**src/rtl/psum_pkg.sv**
```systemverilog
// Shared constants and FSM state type for the psum accumulation buffer.
// FIFO_LEAD/ADD_LAT must match the adder wrapper's pipeline timing.
package psum_pkg;
   localparam int PSUM_DATA_WIDTH = 25;
   localparam int PSUM_FIFO_LEAD  = 2;
   localparam int PSUM_ADD_LAT    = 3;

   typedef enum logic [1:0] {IDLE, ACCUM, DRAIN} state_t;
endpackage

```
**src/rtl/psum_sdp_ram.sv**
```systemverilog
// Simple dual-port psum storage: one write port, one synchronous read port.
// A read and a write to the same address on the same edge return the old data.
module psum_sdp_ram
   import psum_pkg::*;
#(
   parameter int DATA_WIDTH = PSUM_DATA_WIDTH,
   parameter int DEPTH      = 64,
   parameter int ADDR_W     = $clog2(DEPTH)
) (
   input  logic                  clk,
   input  logic                  we,
   input  logic [ADDR_W-1:0]     wr_addr,
   input  logic [DATA_WIDTH-1:0] wr_data,
   input  logic                  re,
   input  logic [ADDR_W-1:0]     rd_addr,
   output logic [DATA_WIDTH-1:0] rd_data
);
   logic [DATA_WIDTH-1:0] mem [DEPTH];

   always_ff @(posedge clk) begin
      if (we) mem[wr_addr] <= wr_data;
      if (re) rd_data <= mem[rd_addr];
   end
endmodule

```
**src/rtl/psum_acc_buf.sv**
```systemverilog
// Partial-sum accumulation buffer: feeds stored psums to the adder, captures results,
// then drains finished sums over valid/ready. Define PSUM_RELU_EN to clamp negative drained sums.
module psum_acc_buf
   import psum_pkg::*;
#(
   parameter int DATA_WIDTH = PSUM_DATA_WIDTH,
   parameter int DEPTH      = 64,
   parameter int ADDR_W     = $clog2(DEPTH),
   parameter int FIFO_LEAD  = PSUM_FIFO_LEAD,
   parameter int ADD_LAT    = PSUM_ADD_LAT
) (
   input  logic                  clk,
   input  logic                  rst_n,
   input  logic                  start,
   input  logic [ADDR_W:0]       cfg_len,
   input  logic [7:0]            cfg_passes,
   input  logic                  pe_valid,
   output logic [DATA_WIDTH-1:0] fifo_data,
   input  logic [DATA_WIDTH-1:0] psum_in,
   output logic [DATA_WIDTH-1:0] out_data,
   output logic                  out_valid,
   input  logic                  out_ready,
   output logic                  busy,
   output logic                  done,
   output logic                  err
);
   localparam int LW    = ADDR_W + 1;
   localparam int CNT_W = ADDR_W + 9;

   state_t                state;
   logic [LW-1:0]         len_q, len_m1;
   logic [7:0]            passes_q, pass_cnt;
   logic [CNT_W-1:0]      beat_cnt, beat_total;
   logic [ADD_LAT:1]      vld_d;
   logic [ADDR_W-1:0]     rd_addr_acc, wr_addr, ram_rd_addr;
   logic                  rd_first, rd_first_q;
   logic                  byp_q;
   logic [DATA_WIDTH-1:0] byp_data, ram_q, sk_data, drain_word;
   logic [LW-1:0]         dr_issue, dr_pop;
   logic                  dr_inflight, sk_vld;
   logic [1:0]            occ;
   logic                  cfg_ok, beat_ok, rd_issue, rd_en, wr_en, last_wr, pop, dr_req, ram_re, head_hold;

   function automatic logic [DATA_WIDTH-1:0] drain_fmt(input logic [DATA_WIDTH-1:0] v);
`ifdef PSUM_RELU_EN
      return v[DATA_WIDTH-1] ? '0 : v;
`else
      return v;
`endif
   endfunction

   assign len_m1     = len_q - LW'(1);
   assign beat_total = CNT_W'(len_q) * CNT_W'(passes_q);
   assign cfg_ok     = (cfg_len >= LW'(2)) && (cfg_len <= LW'(DEPTH)) && (cfg_passes != 8'd0);
   assign beat_ok    = pe_valid && (state == ACCUM) && (beat_cnt < beat_total);
   assign rd_issue   = vld_d[FIFO_LEAD-1];
   assign rd_en      = vld_d[FIFO_LEAD];
   assign wr_en      = vld_d[ADD_LAT];
   assign last_wr    = wr_en && ({1'b0, wr_addr} == len_m1) && (pass_cnt == passes_q - 8'd1);
   assign pop        = out_valid && out_ready;
   assign head_hold  = out_valid && !out_ready;
   assign occ        = {1'b0, out_valid} + {1'b0, sk_vld} + {1'b0, dr_inflight};
   // Only request a drain read when the skid can absorb it, counting the read already in flight.
   assign dr_req     = (state == DRAIN) && (dr_issue != len_q) && ((occ < 2'd2) || (occ == 2'd2 && pop));
   assign ram_re     = rd_issue || dr_req;
   assign ram_rd_addr = (state == DRAIN) ? dr_issue[ADDR_W-1:0] : rd_addr_acc;
   assign drain_word = drain_fmt(ram_q);
   assign busy       = (state != IDLE);
   assign fifo_data  = (rd_en && !rd_first_q) ? (byp_q ? byp_data : ram_q) : '0;

   psum_sdp_ram #(.DATA_WIDTH(DATA_WIDTH), .DEPTH(DEPTH), .ADDR_W(ADDR_W)) u_ram (
      .clk     (clk),
      .we      (wr_en),
      .wr_addr (wr_addr),
      .wr_data (psum_in),
      .re      (ram_re),
      .rd_addr (ram_rd_addr),
      .rd_data (ram_q)
   );

   always_ff @(posedge clk or negedge rst_n) begin
      if (!rst_n) begin
         state       <= IDLE;
         len_q       <= '0;
         passes_q    <= '0;
         pass_cnt    <= '0;
         beat_cnt    <= '0;
         vld_d       <= '0;
         rd_addr_acc <= '0;
         wr_addr     <= '0;
         rd_first    <= 1'b0;
         rd_first_q  <= 1'b0;
         byp_q       <= 1'b0;
         dr_issue    <= '0;
         dr_pop      <= '0;
         dr_inflight <= 1'b0;
         sk_vld      <= 1'b0;
         out_valid   <= 1'b0;
         out_data    <= '0;
         done        <= 1'b0;
         err         <= 1'b0;
      end else begin
         done        <= 1'b0;
         vld_d       <= {vld_d[ADD_LAT-1:1], beat_ok};
         rd_first_q  <= rd_first;
         dr_inflight <= dr_req;
         // With cfg_len=2 the re-read of an entry lands on the same edge as its write.
         byp_q       <= rd_issue && wr_en && (rd_addr_acc == wr_addr);

         if (state == IDLE && start) err <= !cfg_ok || pe_valid;
         else if (pe_valid && !beat_ok) err <= 1'b1;

         case (state)
            IDLE: if (start && cfg_ok) begin
               state       <= ACCUM;
               len_q       <= cfg_len;
               passes_q    <= cfg_passes;
               pass_cnt    <= '0;
               beat_cnt    <= '0;
               rd_addr_acc <= '0;
               wr_addr     <= '0;
               rd_first    <= 1'b1;
            end
            ACCUM: begin
               beat_cnt <= beat_cnt + CNT_W'(beat_ok);
               if (rd_issue) begin
                  if ({1'b0, rd_addr_acc} == len_m1) begin
                     rd_addr_acc <= '0;
                     rd_first    <= 1'b0;
                  end else begin
                     rd_addr_acc <= rd_addr_acc + ADDR_W'(1);
                  end
               end
               if (wr_en) begin
                  if ({1'b0, wr_addr} == len_m1) begin
                     wr_addr  <= '0;
                     pass_cnt <= pass_cnt + 8'd1;
                  end else begin
                     wr_addr <= wr_addr + ADDR_W'(1);
                  end
               end
               if (last_wr) begin
                  state    <= DRAIN;
                  dr_issue <= '0;
                  dr_pop   <= '0;
               end
            end
            DRAIN: begin
               if (dr_req) dr_issue <= dr_issue + LW'(1);
               if (pop) begin
                  dr_pop <= dr_pop + LW'(1);
                  if (dr_pop == len_m1) begin
                     state <= IDLE;
                     done  <= 1'b1;
                  end
               end
            end
            default: state <= IDLE;
         endcase

         // Two-entry output skid: out_data/out_valid is the head, sk_* the spare slot.
         if (!head_hold) begin
            if (sk_vld) begin
               out_data  <= sk_data;
               out_valid <= 1'b1;
               sk_vld    <= dr_inflight;
            end else if (dr_inflight) begin
               out_data  <= drain_word;
               out_valid <= 1'b1;
            end else begin
               out_valid <= 1'b0;
            end
         end else if (dr_inflight) begin
            sk_vld <= 1'b1;
         end
      end
   end

   always_ff @(posedge clk) begin
      byp_data <= psum_in;
      if (dr_inflight && (head_hold || sk_vld)) sk_data <= drain_word;
   end
endmodule
```
**config.mk**
```make
export PLATFORM = ihp-sg13g2
export DESIGN_NAME = psum_acc_buf
export DESIGN_NICKNAME = d
export VERILOG_FILES = /design/src/rtl/psum_pkg.sv /design/src/rtl/psum_sdp_ram.sv /design/src/rtl/psum_acc_buf.sv
export SDC_FILE = /design/constraint.sdc
export NUM_CORES = 2
export LEC_CHECK = 0
export BUFFER_PORTS_ARGS = -buffer_cell sg13g2_buf_2
export CAP_MARGIN = 20
export CORE_ASPECT_RATIO = 1.4
export CORE_MARGIN = 20
export CORE_UTILIZATION = 60
export CTS_BUF_LIST = sg13g2_buf_8
export CTS_CLUSTER_DIAMETER = 50
export DETAILED_ROUTE_END_ITERATION = 8
export GPL_TIMING_DRIVEN = 0
export PLACE_DENSITY_LB_ADDON = 0.2
export SETUP_SLACK_MARGIN = 0.2
export SLEW_MARGIN = 20
export SYNTH_ARGS = -nofsm -noshare
export SYNTH_HDL_FRONTEND = slang
export SYNTH_SLANG_ARGS = --single-unit
```
**constraint.sdc**
```tcl
create_clock -name clk -period 8.1 [get_ports clk]
set_clock_uncertainty 0.15 [all_clocks]
set_input_delay 1.62 -clock clk [delete_from_list [all_inputs] [get_ports clk]]
set_output_delay 1.62 -clock clk [all_outputs]
set_load 0.03 [all_outputs]
```
# After elaboration in Yosys (flattened, before gate mapping)
# Memory sizes are Yosys's and may differ from the RTL's. A register that Yosys moved wholly into a read port is not among the register bits.
# Cells that the tools add are included.
# word_totals
ff_bits	152
mem_bits_rw	1600
in_bits	45
elab_cells	144
memories	1
# classes
addsub	10
multipliers	1
order_cmp	4
n_eq_ne	19
mux	44
n_bitwise	1
reduce_logical	43
# memory_table
name	words	word_bits	read_ports	rd_clocked_by_memory_dff	wr	line_no	source
u_ram.mem	64	25	1	1	1	psum_sdp_ram.sv:18	logic [DATA_WIDTH-1:0] mem [DEPTH];
# op_table
op	n
25-bit 2-to-1 mux	4
6-bit 2-to-1 mux	6
15-bit one-hot mux with 2 select lines	1
7-bit one-hot mux with 2 select lines	2
8-bit 2-to-1 mux	3
6-bit one-hot mux with 2 select lines	2
7-bit 2-to-1 mux	3
1-bit logical AND	18
8-bit one-hot mux with 2 select lines	1
15-bit by 1-bit adder with 15-bit output	1
15-bit less-than comparator	1
7-bit by 8-bit multiplier with 15-bit output	1
1-bit 2-to-1 mux	15
15-bit 2-to-1 mux	1
7-bit by 1-bit adder with 7-bit output (second input constant)	2
6-bit by 7-bit equality test with 1-bit output	2
6-bit by 1-bit adder with 6-bit output (second input constant)	2
2-bit != test (second input constant)	6
3-bit AND reduction	4
4-bit AND reduction	3
2-bit nonzero test	5
8-bit by 1-bit adder with 8-bit output (second input constant)	1
8-bit equality test	1
2-bit 2-to-1 mux	4
21 further kinds	33

# Longest topological paths before layout
# logic_depth
depth_word	8
ltp_mapped	32

# By module
# From an unflattened synthesis, not the netlist that was laid out.
# hier_totals
cells_unflattened	6129
hier_area_um2	159833.6
# modules_own_cells
module	n_inst	cells_each	area_each_um2	seq_area_each_um2
psum_sdp_ram	1	4751	140173.5	79606.8
psum_acc_buf	1	1378	19660.0	7446.3

# Worst setup path before layout
# OpenSTA, ideal clock, no wires.
# synth_path
path_kind	register -> register
startpoint	register len_q[2]
endpoint	register beat_cnt[8]
arrival_ps	3357
slack_ps	4474
path_stages_with_launch	29
cell_sequence	dfrbpq_1 buf_8 and2_2 buf_8 xnor2_1 xor2_1 xnor2_1 xnor2_1 mux2_2 a21o_2 and2_1 buf_4 a221oi_1 nor4_2 a21o_1 buf_4 a21o_1 mux2_1 nand3_1 xor2_1 a221oi_1 nor3_1 o21ai_1 buf_2 nand3_1 buf_4 buf_8 or4_1 nand3_1
# synth_between
elab_chain_cells	5
# synth_rtl
item	line_no	source
start: declaration	psum_acc_buf.sv:31	logic [LW-1:0] len_q, len_m1;
start signal: assignment	psum_acc_buf.sv:116	len_q <= cfg_len;
7-bit by 8-bit multiplier with 15-bit output	psum_acc_buf.sv:53	assign beat_total = CNT_W'(len_q) * CNT_W'(passes_q);
15-bit less-than comparator	psum_acc_buf.sv:55	assign beat_ok = pe_valid && (state == ACCUM) && (beat_cnt < beat_total);
1-bit logical AND	psum_acc_buf.sv:55	
15-bit by 1-bit adder with 15-bit output	psum_acc_buf.sv:125	beat_cnt <= beat_cnt + CNT_W'(beat_ok);
15-bit one-hot mux with 2 select lines	psum_acc_buf.sv:113	case (state)
end signal: assignment	psum_acc_buf.sv:125	
end: declaration	psum_acc_buf.sv:33	logic [CNT_W-1:0] beat_cnt, beat_total;
# Every way passes these cells.
# A chain may end at the register's enable or synchronous reset.

# Worst setup path after layout
# layout_path
startpoint	register state[1]
endpoint	register u_ram.rd_data[0] (read register of u_ram.mem)
# layout_between
elab_chain_cells	4
word_cells_on_any_way	5
classes_between	eq/ne: 1; mux: 1; reduce/logical: 3
# layout_rtl
item	line_no	source
start: declaration	psum_acc_buf.sv:30	state_t state;
start signal: assignment	psum_acc_buf.sv:83	state <= IDLE;
start signal: assignment	psum_acc_buf.sv:115	state <= ACCUM;
start signal: assignment	psum_acc_buf.sv:143	state <= DRAIN;
2-bit equality test (*)	psum_acc_buf.sv:64, psum_acc_buf.sv:66	
1-bit logical AND (2 in series)	psum_acc_buf.sv:64	assign dr_req = (state == DRAIN) && (dr_issue != len_q) && ((occ < 2'd2) || (occ == 2'd2 && pop));
1-bit logical OR	psum_acc_buf.sv:65	assign ram_re = rd_issue || dr_req;
end: declaration	psum_sdp_ram.sv:16	output logic [DATA_WIDTH-1:0] rd_data
# Every way passes the cells marked *; elsewhere a longest branch is shown, timed or not.

==> metrics.md <==
| Metric | Value |
|---|---|
| CTS root buffer | `buf_8` |
| Number of global-route vias before repair | `57362` |
| CTS hold repair buffers | `0` |
| Syn Inst Count | `5937` |
| Outcome | `complete, but fails checks` |
| CTS Buffer Depth | `4` |
| Wire per inst | `48.6 µm` |
| FP Rows | `158` |
| Measured slew at the worst slew-check pin | `0.930 ns` |
| TritonRoute pass-1 iters | `5` |
| Layout cell share with drive strength beyond 1 | `6.09%` |
| Largest net degree at the start of global routing | `17` |
| Hold Vio Cnt, Final | `0` |
| Hold endpoint | `rd_first_q$_DFF_PN0_` |
| Largest area contributor in the synthesized netlist | `dfrbpq_1` |
| DR vias | `60122` |
| Final Max Tran Viols | `0` |
| Hold Crit Class | `flop to flop` |
| Vias per Instance | `7.00` |
| Yosys warning count | `1` |
| CTS Sinks | `1777` |
| Synth unique cells | `39` |
| Ys flop type | `dfrbpq_1` |
| Antenna violations before repair | `19` |
| Fmax | `190 MHz` |
| Multi-input gate area | `61500 µm²` |
| Fillers | `10592` |
| Post-Synthesis Cell Area | `154000 µm²` |
| Final WL | `417000 µm` |
| CTS resizes | `0` |
| Final setup fails | `0` |
| Top post-synthesis cells by count | `dfrbpq_1 (1777), mux2_1 (1714), buf_1 (658)` |
| Diode count | `0` |
| Sequential element share of the synthesized area | `56.4%` |
| Reg-to-Reg Start | `state[1]$_DFFE_PN0P_` |
| Hold Startpoint | `rd_first$_DFFE_PN0P_` |
| DP HPWL | `336000 µm` |
| Worst Setup End Kind | `flop` |
| Cells on Worst Hold Path | `0` |
| DIE WIDTH | `469 µm` |
| Core area | `256000 µm²` |
| Remaining Overflow, GRT | `0` |
| Nets | `8578` |
| Most numerous cell in the Yosys netlist | `dfrbpq_1` |
| Area delta synth->final | `16.2%` |
| Initial Util | `60.4%` |
| Post-synthesis compound-gate area fraction | `2.38%` |
| Boundary Pins | `99` |
| Critical path launch point type | `flop` |
| DRC Markers | `0` |
| ANT nets after route | `0` |
| Failing checks | `max-fanout violations` |
| Clock-pin slew on the worst setup and hold paths | `0.03 ns` |
| 1st-iter DRT viols | `5715` |
| Power density over cell area | `161 nW/µm²` |
| Largest cells by area after synthesis | `dfrbpq_1 (56%), mux2_1 (20%), mux4_1 (12%)` |
| Max_slew headroom | `62.9%` |
| Critical Path AT | `5.49 ns` |
| Post-synthesis xor/xnor area fraction | `1.05%` |
| I/O Buffers | `98` |
| Final worst slack | `2.84 ns` |
| P_leak | `5.93 µW` |
| Total CTS buffers | `311` |
| Synthesized area per cell | `26.0 µm²` |
| Tapcells | `0` |
| Final Cycle Share | `64.9%` |
| Pins over their fanout limit | `1` |
| FF+latch count, synth | `1777` |
| Setup CP Type | `flop to flop` |
| Sequential cell area | `87100 µm²` |
| CTS tree | `done` |
| Die ar. | `300000 µm²` |
| RSZ-0062 raised after global routing | `false` |
| Sum Neg Setup Slack | `0 ns` |
| R2R Path End | `u_ram.rd_data[0]$_DFFE_PP_` |
| Worst skew pair latency | `0.52 ns` |
| Top-area cell type share of the netlist area | `56.4%` |
| Critical path data required time | `8.34 ns` |
| Largest family of logic cells by synthesized area | `multiplexers` |
| GR Util All Layers | `17.5%` |
| Crit path time final | `5.26 ns` |
| CTS H-tree depth | `6` |
| Crit Path Max Fanout | `8` |
| First-pass GRT wire length | `564000 µm` |
| Peak VDD IR | `6.47 mV` |
| Die Ht | `640 µm` |
| Final GP Congestion | `0.552` |
| Setup slack at placement | `2.84 ns` |
| R2R depth | `15` |
| R2r setup slk | `2.84 ns` |
| Setup repair bufs after CTS | `0` |
| Mux cell area share after synthesis | `32.5%` |
| # Max-Cap Violations | `0` |
| Simple-gate portion of the synthesized area | `3.92%` |
## state kept, by name, summed over array words and instances, names as in the netlist, 8 cells and up
register / count
beat_cnt: 15
byp_data: 25
out_data: 25
pass_cnt: 8
passes_q: 8
sk_data: 25
u_ram.mem: 1600
u_ram.rd_data: 25
## metal layers
| layer | vias up | part of all wire [%] | wire, µm | global-route usage [%] |
|---|---|---|---|---|
| Metal5 | - | 0.79 | 3310 | 0.383 |
| Metal4 | 127 | 12 | 51300 | 4.53 |
| Metal3 | 3312 | 38 | 157000 | 23.5 |
| Metal2 | 29549 | 49 | 206000 | 44.1 |
| Metal1 | 27134 | - | - | - |
## cell families after synthesis
logic type / Yosys count
AND/OR/NAND/NOR: 711
flip-flops: 1777
multiplexers: 2215
buffers and inverters: 744
other: 1
AO/OA/AOI/OAI: 377
XOR/XNOR: 112
## worst max path at each step
stage	from	end	slack (ns)	cells after the start
3_5_place_dp	state[1]$_DFFE_PN0P_	u_ram.rd_data[23]$_DFFE_PP_	2.84	15
5_1_grt	state[1]$_DFFE_PN0P_	u_ram.rd_data[0]$_DFFE_PP_	2.69	15
4_1_cts	state[1]$_DFFE_PN0P_	u_ram.rd_data[23]$_DFFE_PP_	2.85	15
6_report	state[1]$_DFFE_PN0P_	u_ram.rd_data[0]$_DFFE_PP_	2.84	15
3_3_place_gp	state[1]$_DFFE_PN0P_	u_ram.rd_data[23]$_DFFE_PP_	3.38	12
2_1_floorplan	len_q[2]$_DFFE_PN0P_	beat_cnt[8]$_DFFE_PN0P_	4.47	28
## power breakdown
part	total (µW)	switching (µW)	internal (µW)
Clock	5520	2400	3120
Combinational	9530	4810	4720
Sequential	13800	468	13400
## final cells by class
cell class              instances  share of cell area (%)
repair buffers                609                    2.56
flip-flops and latches       1777                    48.5
multi-input cells            3415                    34.3
clock buffers                 341                    4.49
inverters                      29                  0.0890
tie cells                    1675                    6.78
plain buffers                 715                    3.12
clock inverters                25                   0.106
## stage by stage
step	std cells	total power, µW	hold slack [ns]	utilization (%)	instance area (µm²)
after floorplan	7611	20200	0.0427	-	166000
after global placement	7709	22900	0.0458	65.5	167000
after detailed placement	8220	23300	0.0502	66.9	171000
after CTS	8586	28700	0.0596	70.1	179000
after global routing	8586	29700	0.0677	70.1	179000
final	8586	28900	0.0586	70.1	179000
## cells in the final DEF, fill, tap and decap left out, types with 31 or more instances in the layout
| master | count |
|---|---|
| mux4_1 | 499 |
| nor3_1 | 32 |
| mux2_1 | 1714 |
| buf_8 | 358 |
| a21oi_1 | 179 |
| nand2_1 | 160 |
| tiehi | 1675 |
| buf_1 | 1169 |
| nor2b_1 | 68 |
| nand2b_1 | 67 |
| o21ai_1 | 129 |
| nor2_1 | 188 |
| xor2_1 | 48 |
| and2_1 | 44 |
| nand3_1 | 46 |
| inv_1 | 39 |
| xnor2_1 | 64 |
| a21o_1 | 31 |
| or2_1 | 32 |
| dfrbpq_1 | 1777 |
| buf_2 | 127 |
## critical path, stage by stage, from the launching register on
cell      delay (ns)
dfrbpq_1        0.18
buf_1           0.11
nand2_1         0.08
buf_1           0.14
mux2_1          0.17
buf_1           0.21
buf_1           0.55
buf_1           0.33
buf_1           0.49
buf_1           0.29
buf_1           0.60
buf_1           0.34
buf_1           0.50
mux4_1          0.49
mux4_1          0.33
mux2_1          0.15
Power figures use the tool's default switching activity.
